`src/rtl/seq_mult_shift_add_pkg.sv`:
```
// Shared definitions for the shift-and-add multiplier: state encoding and
// a constant-evaluable clog2 used to size the step counter.
package seq_mult_shift_add_pkg;

  localparam logic [1:0] ST_IDLE = 2'd0;
  localparam logic [1:0] ST_CALC = 2'd1;
  localparam logic [1:0] ST_DONE = 2'd2;

  // Number of bits needed to encode values 0..value-1.
  function automatic int clog2(input int value);
    int res;
    int v;
    res = 0;
    v   = value - 1;
    while (v > 0) begin
      res = res + 1;
      v   = v >> 1;
    end
    return res;
  endfunction

endpackage

```
`src/rtl/seq_mult_shift_add_rca.sv`:
```
// Ripple-carry adder stage built from a single-bit full-adder cell.

module full_adder_cell (
  input  logic a,
  input  logic b,
  input  logic cin,
  output logic sum,
  output logic cout
);

  // One-bit sum and majority carry.
  always_comb begin
    sum  = a ^ b ^ cin;
    cout = (a & b) | (a & cin) | (b & cin);
  end

endmodule

module rca_nbit #(
  parameter int WIDTH = 4
) (
  input  logic [WIDTH-1:0] a,
  input  logic [WIDTH-1:0] b,
  input  logic             cin,
  output logic [WIDTH-1:0] sum,
  output logic             cout
);

  logic [WIDTH:0] carry;

  assign carry[0] = cin;
  assign cout     = carry[WIDTH];

  for (genvar i = 0; i < WIDTH; i++) begin : g_bit
    full_adder_cell u_fa (
      .a   (a[i]),
      .b   (b[i]),
      .cin (carry[i]),
      .sum (sum[i]),
      .cout(carry[i+1])
    );
  end

endmodule

```
`src/rtl/seq_mult_shift_add.sv`:
```
// Sequential unsigned WIDTH x WIDTH multiplier. One ripple-carry add per
// cycle; the adder carry-out becomes the accumulator MSB before the right
// shift, so the full 2*WIDTH product is formed without overflow.
//
// state | meaning
// IDLE  | waiting for operands, in_ready high
// CALC  | WIDTH shift-and-add steps, one per clock
// DONE  | product held on out_P until out_ready
module seq_mult_shift_add
  import seq_mult_shift_add_pkg::*;
#(
  parameter int WIDTH = 4
) (
  input  logic               clk,
  input  logic               rst_n,
  input  logic               in_valid,
  output logic               in_ready,
  input  logic [WIDTH-1:0]   in_A,
  input  logic [WIDTH-1:0]   in_B,
  output logic               out_valid,
  input  logic               out_ready,
  output logic [2*WIDTH-1:0] out_P,
  output logic               busy
);

  localparam int                CNT_W    = clog2(WIDTH + 1);
  localparam logic [CNT_W-1:0]  CNT_LAST = CNT_W'(WIDTH - 1);
  localparam logic [CNT_W-1:0]  CNT_ONE  = CNT_W'(1);

  logic [1:0]         state_q, state_d;
  logic [WIDTH-1:0]   mcand_q, mcand_d;
  logic [2*WIDTH-1:0] acc_q,   acc_d;
  logic [CNT_W-1:0]   cnt_q,   cnt_d;
  logic [2*WIDTH-1:0] out_p_q, out_p_d;

  logic [WIDTH-1:0]   acc_hi;
  logic [WIDTH-1:0]   acc_lo;
  logic [WIDTH-1:0]   add_sum;
  logic               add_cout;

  assign acc_hi = acc_q[2*WIDTH-1:WIDTH];
  assign acc_lo = acc_q[WIDTH-1:0];

  // The adder always sees mcand + hi; the step decides whether to keep it.
  rca_nbit #(
    .WIDTH(WIDTH)
  ) u_rca (
    .a   (mcand_q),
    .b   (acc_hi),
    .cin (1'b0),
    .sum (add_sum),
    .cout(add_cout)
  );

  // Next-state: operand capture, shift-and-add step, output handshake.
  always_comb begin
    state_d = state_q;
    mcand_d = mcand_q;
    acc_d   = acc_q;
    cnt_d   = cnt_q;
    out_p_d = out_p_q;
    case (state_q)
      ST_IDLE: begin
        if (in_valid) begin
          mcand_d = in_A;
          acc_d   = {{WIDTH{1'b0}}, in_B};
          cnt_d   = '0;
          state_d = ST_CALC;
        end
      end
      ST_CALC: begin
        if (acc_lo[0]) begin
          acc_d = {add_cout, add_sum, acc_lo[WIDTH-1:1]};
        end else begin
          acc_d = {1'b0, acc_hi, acc_lo[WIDTH-1:1]};
        end
        cnt_d = cnt_q + CNT_ONE;
        if (cnt_q == CNT_LAST) begin
          // Product register only updates with a complete result.
          out_p_d = acc_d;
          state_d = ST_DONE;
        end
      end
      ST_DONE: begin
        if (out_ready) begin
          state_d = ST_IDLE;
        end
      end
      default: begin
        state_d = ST_IDLE;
      end
    endcase
  end

  // State and datapath registers; reset aborts any operation in flight.
  always_ff @(posedge clk or negedge rst_n) begin
    if (!rst_n) begin
      state_q <= ST_IDLE;
      mcand_q <= '0;
      acc_q   <= '0;
      cnt_q   <= '0;
      out_p_q <= '0;
    end else begin
      state_q <= state_d;
      mcand_q <= mcand_d;
      acc_q   <= acc_d;
      cnt_q   <= cnt_d;
      out_p_q <= out_p_d;
    end
  end

  // Handshake outputs are pure decodes of the state register.
  always_comb begin
    in_ready  = (state_q == ST_IDLE);
    out_valid = (state_q == ST_DONE);
    busy      = (state_q == ST_CALC) || (state_q == ST_DONE);
    out_P     = out_p_q;
  end

endmodule

```
`config.mk`:
```
export PLATFORM = ihp-sg13g2
export DESIGN_NAME = seq_mult_shift_add
export DESIGN_NICKNAME = d
export VERILOG_FILES = /design/src/rtl/seq_mult_shift_add_pkg.sv /design/src/rtl/seq_mult_shift_add_rca.sv /design/src/rtl/seq_mult_shift_add.sv
export SDC_FILE = /design/constraint.sdc
export NUM_CORES = 1
export LEC_CHECK = 0
export ABC_AREA = 1
export BUFFER_PORTS_ARGS = -buffer_cell sg13g2_buf_2
export CAP_MARGIN = 10
export CORE_AREA = 20 20 85 88
export CTS_CLUSTER_DIAMETER = 60
export DETAILED_ROUTE_END_ITERATION = 6
export DIE_AREA = 0 0 105 108
export GPL_ROUTABILITY_DRIVEN = 0
export PLACE_DENSITY = 0.84
export SLEW_MARGIN = 20
export SYNTH_ARGS = -nofsm -noshare
export SYNTH_HDL_FRONTEND = slang
export SYNTH_HIERARCHICAL = 1
export SYNTH_SLANG_ARGS = --single-unit
export TNS_END_PERCENT = 30
```
`constraint.sdc`:
```
create_clock -name clk -period 3.11 [get_ports clk]
set_input_delay 0 -clock clk [delete_from_list [all_inputs] [get_ports clk]]
set_output_delay 0 -clock clk [all_outputs]
set_load 0.1 [all_outputs]
```
* After elaboration in Yosys (flattened, before gate mapping)
Cells that the tools add are included.
** Cells by class
- Multiplexer cells :: 9
- Reductions and logical operators :: 7
- Bitwise logic cells :: 23
- Add/subtract/negate cells :: 1
- Eq/ne operators :: 6
** Operators by type and width (number)
- 2-to-1 mux 8 bit :: 2
- one-hot mux 8 bit (2 select lines) :: 1
- AND 1 bit :: 10
- XOR 1 bit :: 7
- 2-to-1 mux 2 bit :: 3
- OR 1 bit :: 6
- one-hot mux 2 bit (3 select lines) :: 1
- one-hot mux 3 bit (2 select lines) :: 1
- AND reduction 2 bit :: 3
- inequality test 2 bit, second input constant :: 2
- adder 3 x 1 -> 3 bit, second input constant :: 1
- == test 3 x 2 -> 1 bit, second input constant :: 1
- 2-to-1 mux 3 bit :: 1
- AND reduction 3 bit :: 1
- == test 2 x 1 -> 1 bit, second input constant :: 1
- == test 2 bit, second input constant :: 1
- logical NOT 2 bit :: 1
- inequality test 2 x 1 -> 1 bit, second input constant :: 1
- nonzero test 2 bit :: 1
- logical OR 1 bit :: 1
** Storage, ports and cells
- Bits of input ports :: 12
- Output and inout bits :: 11
- Bits in registers :: 25

* Longest topological paths before layout
- Depth in word-level cells :: 12
- Gate-level depth with buffers :: 13
- Gate-level depth less buffers :: 13

* Cells and area by module
The synthesis kept the hierarchy.
** By module, submodules not included
- seq_mult_shift_add :: times used 1, cells each 140, area an instance 2186.4 um2
- full_adder_cell :: times used 4, cells each 7, area an instance 63.5 um2

* Least setup slack after synthesis
OpenSTA, ideal clock, no wires.
- Path type :: reg-to-reg
- Start point :: reg mcand_q[0]
- End point :: reg acc_q[6]
- Arrival :: 1287 ps
- Clock period less this slack :: 1414 ps
- Path slack :: 1696 ps
- Stages on the path, launching flop included :: 14
- Cells stage by stage :: dfrbpq_1 or2_1 nor2b_1 or2_1 nor2b_1 or2_1 nor2b_1 xnor2_1 nand2_1 nand2_1 nand2_1 o21ai_1 nand2_1 o21ai_1
** On the way
- Cells in the longest elaborated chain, start to end :: 10
** Ends and longest elaborated chain
- start, declared :: RTL line seq_mult_shift_add.sv:31 : logic [WIDTH-1:0] mcand_q, mcand_d;
- start signal, assigned :: RTL line seq_mult_shift_add.sv:105 : mcand_q <= mcand_d;
- AND 1 bit * :: RTL line seq_mult_shift_add_rca.sv:14 : cout = (a & b) | (a & cin) | (b & cin);
- net u_rca.carry[1] :: RTL line seq_mult_shift_add_rca.sv:29 : logic [WIDTH:0] carry;
- AND 1 bit :: RTL line seq_mult_shift_add_rca.sv:14
- OR 1 bit :: RTL line seq_mult_shift_add_rca.sv:14
- OR 1 bit * :: RTL line seq_mult_shift_add_rca.sv:14
- net u_rca.carry[2] :: RTL line seq_mult_shift_add_rca.sv:29
- AND 1 bit :: RTL line seq_mult_shift_add_rca.sv:14
- OR 1 bit :: RTL line seq_mult_shift_add_rca.sv:14
- OR 1 bit * :: RTL line seq_mult_shift_add_rca.sv:14
- net u_rca.carry[3] :: RTL line seq_mult_shift_add_rca.sv:29
- XOR 1 bit * :: RTL line seq_mult_shift_add_rca.sv:13 : sum = a ^ b ^ cin;
- net add_sum[3] :: RTL line seq_mult_shift_add.sv:38 : logic [WIDTH-1:0] add_sum;
- 2-to-1 mux 8 bit * :: RTL line seq_mult_shift_add.sv:72 : if (acc_lo[0]) begin
- one-hot mux 8 bit (2 select lines) * :: RTL line seq_mult_shift_add.sv:62 : case (state_q)
- end signal, assigned :: RTL line seq_mult_shift_add.sv:100 : acc_q <= '0;
- end signal, assigned :: RTL line seq_mult_shift_add.sv:106 : acc_q <= acc_d;
- end, declared :: RTL line seq_mult_shift_add.sv:32 : logic [2*WIDTH-1:0] acc_q, acc_d;
Mark *: on every way through the listed nets, which the timed path passes. The rest lies on a longest branch.
A chain may end at the register's enable or synchronous reset.

* Worst setup path in the final report
Same ends and word-level chain as after synthesis.

==> results.cfg <==
[outcome]
status = complete, no violations

[worst_hold_path]
min-delay-start = in_B[0]
hold_path_depth = 5
hold_class = in2reg
worstHoldEndpoint = acc_q[0]$_DFFE_PN0P_

[drt]
ant_nets = 0
initialDrtViolationCount = 79
wl_um = 4390
vias_per_cell = 5.37
drc = 0
via_count = 1128
drt_pass1_iterations = 4
wl_per_cell_um = 20.9

[floorplanning]
core-area_sq_mm = 0.00416
io_pins = 23
initial_utilization_pct = 58.6
nWellTaps = 0
fp.dieH_um = 108
die_x_um = 105
num_rows = 17
dieArea_sq_mm = 0.0113

[global_routing]
grt_max_degree = 9
antenna_found_initial = 0
grt_usage_pct = 5.77
grt_pass1_vias = 1102
overflow = 0
grt_pass1_wl_um = 7150

[sta]
setup-violations-final = 0
tightest_slew_ns = 0.479
whs_ns = 0.0218
tns_ns = 0
fin_crit_ns = 1.66
clock-skew-final_ns = 0.00708
rsz0062_at_grt = no
drv_fanout = 0
timing.fmax_mhz = 603
hold_violations = 0
slew_headroom_pct = 80.9
fin_crit_sh_pct = 53.3
slew_viol_final = 0

[pwr]
p_switching_mw = 0.590
sequentialPowerShare_pct = 48.8
combinationalPowerShare_pct = 43.8
fin_total_pwr_mw = 1.43
leakage_nw = 95.9
power.share.clock_pct = 7.5
powerDensity_mw_per_mm2 = 508
swShare_pct = 41.3
ir_drop_mv = 5.42
intPower_mw = 0.837

[synthesis]
yosys_register_bits = 25
yosysTopAreaCellShare_pct = 50.2
ys_seq_area_share_pct = 50.2
yosys_warnings = 8
ys_top_cells_by_area = dfrbpq_1 50%, nand2_1 20%, nand2_2 6.2%
synth_top_area_cell = dfrbpq_1
syn_area_sq_mm = 0.00244
synth_cell_types = 19
synth_cells = 168
avgSynthCellArea_sq_um = 14.5

[cells_and_area]
num_antenna_cells = 0
drive_gt1_share_pct = 22.9
syn_to_final_growth_pct = 15.2
nets = 221

[clock_tree]
cts_root_buf = buf_2
cts_setup_buffers = 0
clkTransAtPathRegs_ns = 0.08
cts_buffer_depth = 2
tritoncts = built
clock_latency_ns = 0.22
htree_levels = 2
ctsHoldBuffers = 7
ctsResizeCount = 0
cts_buffers = 5
clock_sinks = 25

[placement]
hpwl_um = 3350
port_buffers = 22

[worst_setup_path]
rrSetupSlack_ns = 1.45
start_kind = flip-flop
r2r_end = acc_q[6]$_DFFE_PN0P_
worstPathArrival_ns = 1.74
reg2reg_depth = 13
cp-startpoint = mcand_q[0]$_DFFE_PN0P_
r2r_start = mcand_q[0]$_DFFE_PN0P_
worst_setup_path_end_kind = flip-flop
worstPathRequired_ns = 3.20
crit_path_max_fanout = 4
crit_type = reg2reg

[flow_run]
drv_cap = 0
-- per-layer routing --
layer | wire [um] | part of all wire, % | vias up | track usage [%]
Metal5 | 0 | 0 | - | 0
Metal4 | 107 | 2.4 | 0 | 0
Metal3 | 1500 | 34 | 26 | 7.06
Metal2 | 2790 | 63 | 489 | 17.2
Metal1 | - | - | 613 | -
-- registers in the layout (all words and copies together), names as in the netlist --
name     cells
acc_q        8
out_P        8
mcand_q      4
cnt_q        3
state_q      2
-- cell type report --
| class | instances | area, sq um |
|---|---|---|
| Multi-Input combinational cell | 122 | 1040 |
| Sequential cell | 25 | 1220 |
| Clock inverter | 3 | 16.3 |
| Inverter | 16 | 102 |
| Tie cell | 3 | 21.8 |
| Timing Repair Buffer | 36 | 365 |
| Clock buffer | 5 | 45.4 |
| Fill cell | 232 | 1350 |
-- cell usage in the layout (no fill, tap or decap) --
cell,n
nand2_1,66
buf_1,7
dfrbpq_1,25
nand2b_1,1
buf_2,27
a21oi_1,5
tielo,3
inv_1,15
nor2_2,3
inv_2,2
xnor2_1,4
nand3_1,2
nand2_2,14
inv_4,2
or2_1,4
nor2_1,2
dlygate4sd3_1,7
nor2b_1,5
o21ai_1,16
-- synthesized netlist by cell type, drive strengths merged --
cell,n
tielo,1
nand2,80
o21ai,16
nand3,2
nor2,5
a21oi,5
xnor2,4
nand2b,1
buf,4
or2,4
inv,16
nor2b,5
dfrbpq,25
-- critical path, stage by stage, from the launching register on --
cell	delay, ns
dfrbpq_1	0.24
or2_1	0.11
nor2b_1	0.16
or2_1	0.12
nor2b_1	0.15
or2_1	0.12
nor2b_1	0.15
xnor2_1	0.12
nand2_1	0.08
nand2_1	0.05
nand2_1	0.05
o21ai_1	0.07
nand2_1	0.07
o21ai_1	0.04
-- power by group through the flow --
| stage | combinational [mW] | clock [mW] | sequential, mW |
|---|---|---|---|
| floorplan | 0.387 | 0 | 0.820 |
| global placement | 0.594 | 0 | 0.699 |
| detailed placement | 0.615 | 0 | 0.706 |
| CTS | 0.625 | 0.109 | 0.696 |
| global route | 0.676 | 0.123 | 0.706 |
| finish | 0.625 | 0.107 | 0.696 |
-- stage by stage --
step           cells  setup slack (ns)  util, %  cell area, sq um
4_1_cts          210              1.47     67.5              2810
6_report         210              1.45     67.5              2810
3_5_place_dp     195              1.51     63.3              2630
5_1_grt          210              1.28     67.5              2810
3_3_place_gp     195              1.64     63.3              2630
2_1_floorplan    170              1.70        -              2450
-- kinds of logic (layout without fill, tap and decap cells) --
| group | after synthesis | count (layout) | synth area share, % |
|---|---|---|---|
| simple gates | 97 | 97 | 32.3 |
| buf+inv | 20 | 60 | 7.06 |
| xor+xnor | 4 | 4 | 2.38 |
| compound gates | 21 | 21 | 7.81 |
| other cells | 1 | 3 | 0.297 |
| flops | 25 | 25 | 50.2 |
-- worst max-delay path by stage --
stage | to | slack [ns]
after floorplan | acc_q[6]$_DFFE_PN0P_ | 1.70
after global placement | acc_q[6]$_DFFE_PN0P_ | 1.64
after detailed placement | acc_q[6]$_DFFE_PN0P_ | 1.51
after CTS | acc_q[6]$_DFFE_PN0P_ | 1.47
after global routing | acc_q[6]$_DFFE_PN0P_ | 1.28
final | acc_q[6]$_DFFE_PN0P_ | 1.45
Power figures use the tool's default switching activity.
